==> src/rtl/bat_ram_arbiter.sv <==
// Two-port (CPU / DMA loader) arbiter in front of a single-ported 8-bit RAM.
// Define ARB_ROUND_ROBIN_EN for round-robin contention; otherwise CPU has fixed priority.
module bat_ram_arbiter (
  input  logic       CLK,
  input  logic       RST,
  input  logic       CPU_REQ,
  input  logic       CPU_RW,
  input  logic [7:0] CPU_ADDR,
  input  logic [7:0] CPU_WDATA,
  output logic       CPU_ACK,
  output logic [7:0] CPU_RDATA,
  input  logic       DMA_REQ,
  input  logic       DMA_RW,
  input  logic [7:0] DMA_ADDR,
  input  logic [7:0] DMA_WDATA,
  output logic       DMA_ACK,
  output logic [7:0] DMA_RDATA,
  output logic       RAM_EN,
  output logic       RAM_RW,
  output logic [7:0] RAM_ADDR,
  output logic [7:0] RAM_WDATA,
  input  logic [7:0] RAM_RDATA,
  output logic       BUSY
);

  typedef enum logic [1:0] {
    IDLE    = 2'd0,
    GNT_CPU = 2'd1,
    GNT_DMA = 2'd2,
    DONE    = 2'd3
  } state_t;

  state_t     state_q, state_d;
  logic       lat_rw_q, lat_rw_d;
  logic [7:0] lat_addr_q, lat_addr_d;
  logic [7:0] lat_wdata_q, lat_wdata_d;
  logic       ram_en_q, ram_en_d;
  logic       ram_rw_q, ram_rw_d;
  logic [7:0] ram_addr_q, ram_addr_d;
  logic [7:0] ram_wdata_q, ram_wdata_d;
  logic       cpu_ack_q, cpu_ack_d;
  logic       dma_ack_q, dma_ack_d;
  logic [7:0] cpu_rdata_q, cpu_rdata_d;
  logic [7:0] dma_rdata_q, dma_rdata_d;
  logic       busy_q, busy_d;
  logic       pick_dma_s;
`ifdef ARB_ROUND_ROBIN_EN
  logic       last_dma_q, last_dma_d;
`endif

  // Arbitration: which port wins when leaving IDLE this cycle.
  always_comb begin
`ifdef ARB_ROUND_ROBIN_EN
    pick_dma_s = DMA_REQ && (!CPU_REQ || !last_dma_q);
`else
    pick_dma_s = DMA_REQ && !CPU_REQ;
`endif
  end

  // Next-state and next-output computation for the access sequencer.
  always_comb begin
    state_d     = state_q;
    lat_rw_d    = lat_rw_q;
    lat_addr_d  = lat_addr_q;
    lat_wdata_d = lat_wdata_q;
    ram_en_d    = 1'b0;
    ram_rw_d    = 1'b1;
    ram_addr_d  = 8'h00;
    ram_wdata_d = 8'h00;
    cpu_ack_d   = 1'b0;
    dma_ack_d   = 1'b0;
    cpu_rdata_d = cpu_rdata_q;
    dma_rdata_d = dma_rdata_q;
`ifdef ARB_ROUND_ROBIN_EN
    last_dma_d  = last_dma_q;
`endif
    case (state_q)
      IDLE: begin
        if (CPU_REQ || DMA_REQ) begin
          lat_rw_d    = pick_dma_s ? DMA_RW    : CPU_RW;
          lat_addr_d  = pick_dma_s ? DMA_ADDR  : CPU_ADDR;
          lat_wdata_d = pick_dma_s ? DMA_WDATA : CPU_WDATA;
          // RAM strobe is registered here so it is live for exactly the GNT cycle.
          ram_en_d    = 1'b1;
          ram_rw_d    = lat_rw_d;
          ram_addr_d  = lat_addr_d;
          ram_wdata_d = lat_wdata_d;
          state_d     = pick_dma_s ? GNT_DMA : GNT_CPU;
`ifdef ARB_ROUND_ROBIN_EN
          last_dma_d  = pick_dma_s;
`endif
        end else begin
          state_d = IDLE;
        end
      end
      GNT_CPU: begin
        cpu_ack_d = 1'b1;
        state_d   = DONE;
      end
      GNT_DMA: begin
        dma_ack_d = 1'b1;
        state_d   = DONE;
      end
      DONE: begin
        state_d = IDLE;
        if (cpu_ack_q && lat_rw_q) begin
          cpu_rdata_d = RAM_RDATA;
        end else begin
          cpu_rdata_d = cpu_rdata_q;
        end
        if (dma_ack_q && lat_rw_q) begin
          dma_rdata_d = RAM_RDATA;
        end else begin
          dma_rdata_d = dma_rdata_q;
        end
      end
      default: begin
        state_d = IDLE;
      end
    endcase
    busy_d = (state_d != IDLE);
  end

  // State and output registers; async reset aborts any access in flight.
  always_ff @(posedge CLK or negedge RST) begin
    if (!RST) begin
      state_q     <= IDLE;
      lat_rw_q    <= 1'b0;
      lat_addr_q  <= 8'h00;
      lat_wdata_q <= 8'h00;
      ram_en_q    <= 1'b0;
      ram_rw_q    <= 1'b1;
      ram_addr_q  <= 8'h00;
      ram_wdata_q <= 8'h00;
      cpu_ack_q   <= 1'b0;
      dma_ack_q   <= 1'b0;
      cpu_rdata_q <= 8'h00;
      dma_rdata_q <= 8'h00;
      busy_q      <= 1'b0;
`ifdef ARB_ROUND_ROBIN_EN
      last_dma_q  <= 1'b1;
`endif
    end else begin
      state_q     <= state_d;
      lat_rw_q    <= lat_rw_d;
      lat_addr_q  <= lat_addr_d;
      lat_wdata_q <= lat_wdata_d;
      ram_en_q    <= ram_en_d;
      ram_rw_q    <= ram_rw_d;
      ram_addr_q  <= ram_addr_d;
      ram_wdata_q <= ram_wdata_d;
      cpu_ack_q   <= cpu_ack_d;
      dma_ack_q   <= dma_ack_d;
      cpu_rdata_q <= cpu_rdata_d;
      dma_rdata_q <= dma_rdata_d;
      busy_q      <= busy_d;
`ifdef ARB_ROUND_ROBIN_EN
      last_dma_q  <= last_dma_d;
`endif
    end
  end

  // RAM data only arrives in DONE, so it is forwarded during ACK and held afterwards.
  assign CPU_RDATA = (cpu_ack_q && lat_rw_q) ? RAM_RDATA : cpu_rdata_q;
  assign DMA_RDATA = (dma_ack_q && lat_rw_q) ? RAM_RDATA : dma_rdata_q;
  assign CPU_ACK   = cpu_ack_q;
  assign DMA_ACK   = dma_ack_q;
  assign RAM_EN    = ram_en_q;
  assign RAM_RW    = ram_rw_q;
  assign RAM_ADDR  = ram_addr_q;
  assign RAM_WDATA = ram_wdata_q;
  assign BUSY      = busy_q;

endmodule
==> config.mk <==
export PLATFORM = ihp-sg13g2
export DESIGN_NAME = bat_ram_arbiter
export DESIGN_NICKNAME = d
export VERILOG_FILES = /design/src/rtl/bat_ram_arbiter.sv
export SDC_FILE = /design/constraint.sdc
export NUM_CORES = 1
export LEC_CHECK = 0
export BUFFER_PORTS_ARGS = -buffer_cell sg13g2_buf_4
export CAP_MARGIN = 10
export CELL_PAD_IN_SITES_DETAIL_PLACEMENT = 1
export CELL_PAD_IN_SITES_GLOBAL_PLACEMENT = 2
export CORE_UTILIZATION = 33
export CTS_BUF_LIST = sg13g2_buf_4 sg13g2_buf_8
export DETAILED_ROUTE_END_ITERATION = 16
export GPL_TIMING_DRIVEN = 1
export HOLD_SLACK_MARGIN = 0.05
export PLACE_DENSITY = 0.88
export SYNTH_ARGS = -nofsm -noshare
export SYNTH_HDL_FRONTEND = slang
export SYNTH_SLANG_ARGS = --single-unit
==> constraint.sdc <==
create_clock -name CLK -period 1 [get_ports CLK]
set_input_delay 0.05 -clock CLK [delete_from_list [all_inputs] [get_ports CLK]]
set_output_delay 0.05 -clock CLK [all_outputs]
set_load 0.02 [all_outputs]
### Yosys cells after proc, flatten, opt, wreduce, memory -nomap -nowiden

Cells that the tools add are included.

* equality and inequality tests: 3
* mux-type cells: 18
* reduce and logical (&&, ||, !) cells: 9

Operators by type and width (count)
* $mux 8: 8
* $mux 1: 7
* $pmux 2 s3: 1
* $eq 2x2->1 const B: 2
* $mux 2: 2
* $logic_and 1x1->1: 3
* $eq 2x1->1 const B: 1
* $logic_not 2->1: 1
* $reduce_and 2->1: 1
* $reduce_bool 2->1: 1
* $reduce_or 2->1: 1
* $logic_not 1->1: 1
* $logic_or 1x1->1: 1

* flip-flop bits (word level): 40
* bits of input ports: 46

### Longest topological paths before layout

Gate-level depths: netlist of run 1.

* depth after elaboration: 6
* depth in mapped cells: 6

### Worst setup path before layout of run 1

No wires, ideal clock.

* kind: reg-to-reg
* start: register state_q[1]
* end: register cpu_rdata_q[0]
* buffers on the path: 1
* library setup time: 0.118 ns
* slack: 0.235 ns
* data required time: 0.882 ns
* arrival: 0.647 ns
* stages on the path, launching flop included: 5
* cells stage by stage: dfrbpq_1 > and2_2 > nand3_1 > buf_4 > mux2_1

* word-level cells in the longest chain between the ends: 1

RTL lines
* start: declaration: line 33 `state_t state_q, state_d;`
* start signal: assignment: line 144 `state_q <= state_d;`
* $eq 2x2->1: line 77 `case (state_q)`
* end signal: assignment: line 154 `cpu_rdata_q <= cpu_rdata_d;`
* end: declaration: line 43 `logic [7:0] cpu_rdata_q, cpu_rdata_d;`

Every way passes these cells.
A chain may end at the register's enable or synchronous reset.

### Worst setup path after layout of run 1

* start: register state_q[0]
* end: register ram_addr_q[3] (netlist: RAM_ADDR[3])

* word-level cells in the longest chain between the ends: 2

RTL lines
* $logic_not 2->1: line 77
* $mux 8: line 77
* named net ram_addr_d[3]: line 39 `logic [7:0] ram_addr_q, ram_addr_d;`
* end signal: assignment: line 150 `ram_addr_q <= ram_addr_d;`
* end: declaration: line 39

The timed path passes the listed nets, and every way through them passes these cells.

==> flow_summary_export.csv, run 1 <==
group,metric,value,unit
status,outcome,"complete, no violations",
routing,ant_nets,0,
timing,rsz0062_at_grt,"no",
critical_path,critPathMaxStageDelay,0.21,ns
global_routing,grt_max_degree,9,
floorplan,die_x,135,um
critical_path,crit_type,"reg -> reg",
clock_tree,numCtsBuffers,9,
cells_and_area,layout_commonest_cell,"buf_4",
run,cap_violations,0,
clock_tree,cts.path.max_buffers,2,
critical_path,arrival,1.00,ns
placement,portBuffers,82,
floorplan,core,0.00934,mm2
synthesis,syn_nets,199,
timing,drv_slew,0,
routing,top_layer,"Metal4",
global_routing,grt_pass1_vias,1859,
worst_hold_path,holdCritPathClass,"in -> reg",
pwr,irDropWorstVdd,6520,uV
cells_and_area,final_nets,346,
pwr,leakage,276,nW
clock_tree,cts_htree_levels,3,
synthesis,ys_seq_area_share,60.0,%
timing,fin_crit_sh,91.9,%
cells_and_area,area_growth_syn_to_layout,64.2,%
timing,finalHoldViolCount,0,
cells_and_area,drive_gt1_share,34.6,%
timing,drv_fanout,0,
cells_and_area,num_antenna_cells,0,
floorplan,fp.dieH,135,um
routing,wl_metal2,4.81,mm
floorplan,nWellTaps,0,
routing,wl_metal3,3.79,mm
global_routing,overflow,0,
global_routing,grt_pass1_wl,13.6,mm
timing,slew_headroom,91.6,%
critical_path,crit_fanout,5,
timing,setup_viol,0,
global_routing,antenna_found_initial,0,
timing,fmax,1090,MHz
floorplan,pin_count,83,
timing,min_period,0.919,ns
routing,wl_metal4,124,um
clock_tree,cts.reportedPaths.clkPinSlew,0.04,ns
timing,fin_skew,0.00274,ns
critical_path,worstSetupEndpointType,"flop",
critical_path,slowest_stage,"dfrbpq_1",
routing,wl,8.73,mm
cells_and_area,stdcell_area,0.00537,mm2
synthesis,synth_area,0.00327,mm2
floorplan,rows,25,
floorplan,die_area,0.0181,mm2
cells_and_area,layout_common_cells,"buf_4 (91), dlygate4sd3_1 (44), dfrbpq_1 (39)",
clock_tree,clk_latency,0.22,ns
clock_tree,clockRootBuffer,"buf_4",
critical_path,required,1.08,ns
clock_tree,cts_tree,"done",
critical_path,worst_setup_path_start_kind,"flop",
floorplan,start_util,35.0,%
routing,initialDrtViolationCount,54,
placement,gp_congestion,0.539,
clock_tree,clock-sinks,40,
global_routing,gr-usage-all-layers,6.89,%
routing,wl_per_cell,29.3,um
cells_and_area,n_fill_cell,567,
routing,drc,0,
placement,dpl.hpwl,5.93,mm
synthesis,yosysWarningCount,1,
synthesis,syn_avg_cell_area,21.4,um2
routing,viasPerCell,5.36,
placement,postPlaceCellArea,0.00447,mm2
critical_path,crit_chain,"nor2_2 > nand3_1 > buf_1 > o21ai_1",
synthesis,ys_ff_latch,40,
synthesis,synthDistinctLibCells,20,
synthesis,syn_inst,153,
pwr,powerDensity,1120,mW/mm2
routing,drtPass1Iterations,4,
routing,via_count,1597,
timing,worst_pin_slew,0.210,ns
timing,tns,0,ns
## Yosys cell counts
cell       n  area, um2
a21oi_1    1       9.07
a221oi_1   1       14.5
and2_2     1       10.9
buf_1      1       7.26
buf_2      1       9.07
buf_4      5       72.6
buf_8      1       23.6
dfrbpq_1  40       1960
inv_1     19        103
inv_4      1       10.9
mux2_1    33        599
nand2_2    2       21.8
nand2b_1   2       18.1
nand3_1   19        172
nor2_1     1       7.26
nor2_2     1       10.9
nor2b_1    2       18.1
nor3_1     1       9.07
o21ai_1   19        172
or2_1      2       18.1
## cell type report
cell class / count / area, um2 / area share [%]
clock buffers: 9 / 131 / 2.43
inverters: 20 / 114 / 2.13
multi-input cells: 85 / 1080 / 20.1
flip-flops and latches: 40 / 1960 / 36.5
repair buffers: 144 / 2080 / 38.7
## worst paths after layout
path                       startpoint  slack, ns  cells after the start             end
setup / recovery           state_q[0]       0.08                      4     RAM_ADDR[3]
hold / removal                 DMA_RW       0.12                      4          RAM_RW
setup reg to reg           state_q[0]       0.08                      4     RAM_ADDR[3]
hold reg to reg            state_q[0]       0.30                      1         DMA_ACK
max in group asynchronous         RST       0.31                      3  cpu_rdata_q[7]
min in group asynchronous         RST       0.41                      2  dma_rdata_q[3]
## registers in the layout, summed over array words and instances (netlist names)
| register | cells |
|---|---|
| dma_rdata_q | 8 |
| BUSY | 1 |
| lat_rw_q | 1 |
| RAM_EN | 1 |
| CPU_ACK | 1 |
| cpu_rdata_q | 8 |
| RAM_RW | 1 |
| state_q | 2 |
| RAM_ADDR | 8 |
| RAM_WDATA | 8 |
| DMA_ACK | 1 |
## metal layers
metal / vias up / global-route usage [%]
Metal4: 0 / 0.286
Metal3: 14 / 10.5
Metal1: 842 / -
Metal5: - / 0
Metal2: 741 / 17.6
## kinds of logic (layout without fill, tap and decap cells)
family	after synthesis	in the layout	synth area share, %
DFF	40	40	60.0
muxes	33	33	18.3
and+or+nand+nor	31	31	8.77
buffers and inverters	28	173	6.94
AOI/OAI and AO/OA	21	21	6.00
## metrics by stage
stage / hold slack (ns) / power, W / std cells / util [%] / setup slack [ns]
global route: 0.125 / 0.00632 / 298 / 57.4 / 0.0167
global placement: 0.222 / 0.00521 / 243 / 47.8 / 0.155
floorplan: 0.147 / 0.00426 / 153 / - / 0.235
CTS: 0.115 / 0.00607 / 298 / 57.4 / 0.0307
finish: 0.123 / 0.00603 / 298 / 57.4 / 0.0811
detailed placement: 0.223 / 0.00525 / 243 / 47.8 / 0.101
## repair_timing
| action | CTS | global route |
|---|---|---|
| setup buffers | 2 | 0 |
| hold buffers | 44 | 0 |
| hold endpoints to repair | 37 | 0 |
| pin swaps | 2 | 0 |
| resized for setup | 0 | 2 |
| setup endpoints to repair | 16 | 18 |
## worst max-delay path: cells and delay by family (launching register included)
kind / cells / cell delay, ns
compound gates: 1 / 0.14
buf+inv: 1 / 0.17
flops: 1 / 0.21
simple gates: 2 / 0.26
## power by group
part           internal (W)  switching, W
Combinational       0.00130      0.000939
Clock              0.000329      0.000319
Sequential          0.00294      0.000202
Total               0.00457       0.00146
(Power assumes the default switching activity.)
==> run 2, diff against run 1 <==
--- a/config.mk
+++ b/config.mk
@@ -6,9 +6,10 @@
 export NUM_CORES = 1
 export LEC_CHECK = 0
 export BUFFER_PORTS_ARGS = -buffer_cell sg13g2_buf_4
-export CAP_MARGIN = 10
+export CAP_MARGIN = 20
 export CELL_PAD_IN_SITES_DETAIL_PLACEMENT = 1
 export CELL_PAD_IN_SITES_GLOBAL_PLACEMENT = 2
+export CORE_MARGIN = 22
 export CORE_UTILIZATION = 33
 export CTS_BUF_LIST = sg13g2_buf_4 sg13g2_buf_8
 export DETAILED_ROUTE_END_ITERATION = 16
==> flow_summary_export.csv, run 2 (synthesized netlist as in run 1, its figures left out) <==
group,metric,value,unit
timing,tns,0,ns
critical_path,reg2reg_from,"state_q[0]",
global_routing,grt_pass1_wl,12.6,mm
clock_tree,clk_latency,0.23,ns
clock_tree,cts.reportedPaths.clkPinSlew,0.04,ns
critical_path,cp.buffers_inverters,2,
timing,fin_skew,0.00388,ns
critical_path,arrival,0.86,ns
floorplan,nWellTaps,0,
run,cap_violations,0,
routing,ant_nets,0,
timing,fmax,1090,MHz
routing,drc,0,
clock_tree,clock-sinks,40,
worst_hold_path,holdCritPathClass,"in -> reg",
timing,setup_viol,0,
critical_path,crit_chain,"nand2_2 > buf_8 > mux2_1 > buf_4",
status,outcome,"complete, no violations",
pwr,power.share.clock,11.0,%
timing,rsz0062_at_grt,"no",
floorplan,die_x,144,um
pwr,p_int,0.00458,W
pwr,leakage,301,nW
timing,drv_slew,0,
clock_tree,cts_tree,"done",
critical_path,worst_setup_path_start_kind,"flop",
critical_path,cp_top_family,"flip-flops",
global_routing,gr-usage-all-layers,5.94,%
routing,via_count,1543,
pwr,powerDensity,1120,mW/mm2
routing,initialDrtViolationCount,100,
critical_path,crit_type,"reg -> out",
timing,min_period,0.914,ns
cells_and_area,area_growth_syn_to_layout,65.3,%
global_routing,grt_pass1_vias,1752,
critical_path,crit_cells,4,
timing,worst_pin_slew,0.206,ns
critical_path,r2r_cells,5,
placement,dpl.hpwl,6.18,mm
routing,wl,8.51,mm
cells_and_area,num_antenna_cells,0,
floorplan,core,0.00977,mm2
clock_tree,cts_htree_levels,3,
pwr,pwr-share-seq,51.6,%
pwr,p_switching,0.00149,W
global_routing,antenna_found_initial,0,
global_routing,grt_max_degree,9,
cells_and_area,drive_gt1_share,35.1,%
critical_path,r2r_end,"RAM_WDATA[0]",
routing,wl_per_cell,28.2,um
clock_tree,cts.path.max_buffers,2,
critical_path,worstSetupEndpointType,"output port",
floorplan,die_area,0.0206,mm2
worst_hold_path,hp-start,"DMA_RW",
global_routing,overflow,0,
floorplan,start_util,33.5,%
timing,drv_fanout,0,
critical_path,critical_path.endpoint,"DMA_RDATA[1]",
critical_path,crit_fanout,8,
pwr,switching_share,24.5,%
timing,fin_crit_sh,91.4,%
floorplan,fp.dieH,144,um
timing,finalHoldViolCount,0,
routing,viasPerCell,5.11,
pwr,comb_power_share,37.3,%
clock_tree,numCtsBuffers,9,
placement,preCtsSetupSlack,0.109,ns
cells_and_area,layout_common_cells,"buf_4 (91), dlygate4sd3_1 (44), dfrbpq_1 (39)",
critical_path,rrSetupSlack,0.10,ns
cells_and_area,final_nets,350,
timing,worst_slack,0.0864,ns
floorplan,rows,26,
critical_path,cp-startpoint,"lat_rw_q",
critical_path,required,0.95,ns
cells_and_area,layout_commonest_cell,"buf_4",
routing,drtPass1Iterations,4,
critical_path,critPathMaxStageDelay,0.22,ns
critical_path,slowest_stage,"dfrbpq_2",
pwr,irDropWorstVdd,6680,uV
timing,slew_headroom,91.8,%
placement,gp_congestion,0.536,
floorplan,pin_count,83,
placement,portBuffers,82,
clock_tree,clockRootBuffer,"buf_4",
run 2: cell count changes in the layout (fill, tap and decap cells not counted), sizes merged:
cell / change
buf: +4
run 2: worst min-delay path: stages:
cell and delay (ns):
buf_4 0.06, nand2b_1 0.08, mux2_1 0.10, nor2_1 0.03
run 2: per-layer routing:
| metal | GRT usage (%) | wire [um] |
|---|---|---|
| Metal2 | 16.0 | 4930 |
| Metal3 | 8.51 | 3490 |
| Metal4 | 0.210 | 96 |
| Metal5 | 0 | 0 |
run 2: power by group through the flow:
stage               clock (W)  sequential, W  combinational [W]
floorplan                   0        0.00320            0.00106
global placement            0        0.00315            0.00208
detailed placement          0        0.00317            0.00211
CTS                  0.000696        0.00314            0.00228
global route         0.000757        0.00317            0.00243
finish               0.000670        0.00314            0.00227
run 2: stage by stage:
step	utilization (%)	instances	hold WS, ns	total power (W)	instance area (um2)
after floorplan	-	153	0.147	0.00426	3270
after global placement	46.0	246	0.219	0.00524	4500
after detailed placement	46.0	246	0.223	0.00528	4500
after CTS	55.2	301	0.108	0.00612	5390
after global routing	55.3	302	0.118	0.00635	5400
final	55.3	302	0.128	0.00608	5400
run 2: worst min path at each step:
| stage | depth (start not counted) | slack (ns) | endpoint |
|---|---|---|---|
| detailed placement | 3 | 0.22 | RAM_WDATA[0] |
| CTS | 4 | 0.11 | RAM_RW |
| global route | 4 | 0.12 | RAM_RW |
| global placement | 3 | 0.22 | RAM_ADDR[2] |
| finish | 4 | 0.13 | RAM_RW |
| floorplan | 0 | 0.15 | BUSY |
run 2: area by class of cell:
cell class | instances | area (um2)
fill | 595 | 4360
clock buffer | 9 | 131
sequential | 40 | 1960
multi-input combinational | 85 | 1080
timing repair buffer | 148 | 2110
inverter | 20 | 114
run 2: timing repair:
item,4_1_cts,5_1_grt
pin swaps,2,0
resized for setup,0,1
setup buffers,2,1
cloned,0,0
endpoints found under the setup margin,16,16
hold endpoints to repair,39,0
hold buffers,44,0
==> run 3, diff against run 2 <==
--- a/config.mk
+++ b/config.mk
@@ -15,6 +15,7 @@
 export DETAILED_ROUTE_END_ITERATION = 16
 export GPL_TIMING_DRIVEN = 1
 export HOLD_SLACK_MARGIN = 0.05
+export MAX_ROUTING_LAYER = Metal4
 export PLACE_DENSITY = 0.88
 export SYNTH_ARGS = -nofsm -noshare
 export SYNTH_HDL_FRONTEND = slang
==> flow_summary_export.csv, run 3 (synthesized netlist as in run 1, its figures left out) <==
group,metric,value,unit
status,outcome,"complete, no violations",
critical_path,crit_fanout,8,
critical_path,worst_setup_path_start_kind,"flop",
timing,tns,0,ns
critical_path,critPathMaxStageDelay,0.22,ns
timing,fmax,1100,MHz
placement,postPlaceCellArea,0.00450,mm2
floorplan,rows,26,
floorplan,die_area,0.0206,mm2
global_routing,overflow,0,
cells_and_area,n_fill_cell,595,
clock_tree,clockRootBuffer,"buf_4",
floorplan,die_x,144,um
pwr,p_total,0.00607,W
clock_tree,cts_htree_levels,3,
timing,worst_pin_slew,0.208,ns
global_routing,grt_pass1_wl,12.6,mm
timing,drv_slew,0,
routing,via_count,1541,
critical_path,arrival,0.86,ns
timing,setup_viol,0,
clock_tree,cts.path.max_buffers,2,
run,cap_violations,0,
clock_tree,cts_tree,"done",
cells_and_area,layout_commonest_cell,"buf_4",
critical_path,crit_chain,"nand2_2 > buf_8 > mux2_1 > buf_4",
clock_tree,cts.reportedPaths.clkPinSlew,0.04,ns
worst_hold_path,holdCritPathClass,"in -> reg",
cells_and_area,num_antenna_cells,0,
routing,wl_per_cell,28.2,um
timing,finalHoldViolCount,0,
timing,fin_crit_sh,91.3,%
placement,gp_congestion,0.666,
pwr,p_switching,0.00149,W
floorplan,pin_count,83,
cells_and_area,seqCellArea,0.00196,mm2
global_routing,antenna_found_initial,0,
routing,viasPerCell,5.10,
clock_tree,clk_latency,0.23,ns
routing,drc,0,
cells_and_area,final_nets,350,
pwr,switching_share,24.5,%
pwr,leakage,301,nW
pwr,comb_power_share,37.3,%
placement,dpl.hpwl,6.18,mm
routing,drtPass1Iterations,4,
timing,min_period,0.913,ns
timing,hold_slack,0.127,ns
cells_and_area,area_growth_syn_to_layout,65.3,%
critical_path,worstSetupEndpointType,"output port",
routing,ant_nets,0,
pwr,pwr-share-seq,51.6,%
floorplan,core,0.00977,mm2
timing,drv_fanout,0,
pwr,p_int,0.00458,W
placement,portBuffers,82,
routing,wl,8.52,mm
critical_path,slowest_stage,"dfrbpq_2",
floorplan,nWellTaps,0,
cells_and_area,drive_gt1_share,35.1,%
cells_and_area,multiInputGateArea,0.00108,mm2
pwr,power.share.clock,11.0,%
global_routing,gr-usage-all-layers,8.28,%
pwr,powerDensity,1120,mW/mm2
timing,rsz0062_at_grt,"no",
floorplan,fp.dieH,144,um
global_routing,grt_max_degree,9,
cells_and_area,layout_common_cells,"buf_4 (91), dlygate4sd3_1 (44), dfrbpq_1 (39)",
clock_tree,clock-sinks,40,
critical_path,required,0.95,ns
cells_and_area,stdcell_area,0.00540,mm2
timing,fin_skew,0.00394,ns
routing,initialDrtViolationCount,86,
clock_tree,numCtsBuffers,9,
timing,slew_headroom,91.7,%
global_routing,grt_pass1_vias,1758,
pwr,irDropWorstVdd,6680,uV
floorplan,start_util,33.5,%
critical_path,crit_type,"reg -> out",
-- run 3: cell counts in the layout (fill, tap and decap cells not counted) --
Identical to the previous run, type by type.
-- run 3: final cells by class --
| type | count | area share [%] |
|---|---|---|
| sequential | 40 | 36.3 |
| inverter | 20 | 2.12 |
| timing repair buffer | 148 | 39.1 |
| multi-input combinational | 85 | 20.0 |
| clock buffer | 9 | 2.42 |
-- run 3: what timing repair did --
item,CTS,global route
hold endpoints to repair,39,0
setup endpoints to repair,16,16
resized for setup,0,1
hold buffers,44,0
setup buffers,2,1
pin swaps,2,0
-- run 3: power groups by stage --
stage / clock [W] / sequential (W) / combinational (W)
floorplan: 0 / 0.00320 / 0.00106
global placement: 0 / 0.00315 / 0.00208
detailed placement: 0 / 0.00317 / 0.00211
CTS: 0.000696 / 0.00314 / 0.00228
global route: 0.000757 / 0.00317 / 0.00243
finish: 0.000670 / 0.00314 / 0.00227
-- run 3: metal layers --
layer   wire (um)  vias to the layer above  share of wire (%)  GRT usage (%)
Metal4        121                        0                1.4          0.210
Metal3       3500                       19                 41           8.51
Metal5          0                        -                  0              -
Metal1          -                      854                  -              -
Metal2       4900                      668                 57           16.0
-- run 3: final timing paths --
check                                start              to  slack [ns]  depth (start not counted)
max in group asynchronous              RST  dma_rdata_q[4]        0.26                          4
worst min register to register  state_q[1]         CPU_ACK        0.30                          1
worst max-delay path              lat_rw_q    DMA_RDATA[1]        0.09                          4
worst min-delay path                DMA_RW          RAM_RW        0.13                          4
min in group asynchronous              RST     RAM_ADDR[3]        0.40                          2
worst max register to register  state_q[0]    RAM_WDATA[0]        0.11                          5
-- run 3: critical path, delay by kind of cell (launching register included) --
| family | cells | cell delay [ns] |
|---|---|---|
| and+or+nand+nor | 1 | 0.07 |
| buffers and inverters | 2 | 0.21 |
| DFF | 1 | 0.22 |
| muxes | 1 | 0.14 |
-- run 3: per-stage QoR --
stage | setup WS (ns) | util (%) | std cells
floorplan | 0.235 | - | 153
global placement | 0.155 | 46.0 | 246
detailed placement | 0.109 | 46.0 | 246
CTS | 0.0104 | 55.2 | 301
global route | 0.00280 | 55.3 | 302
finish | 0.0870 | 55.3 | 302
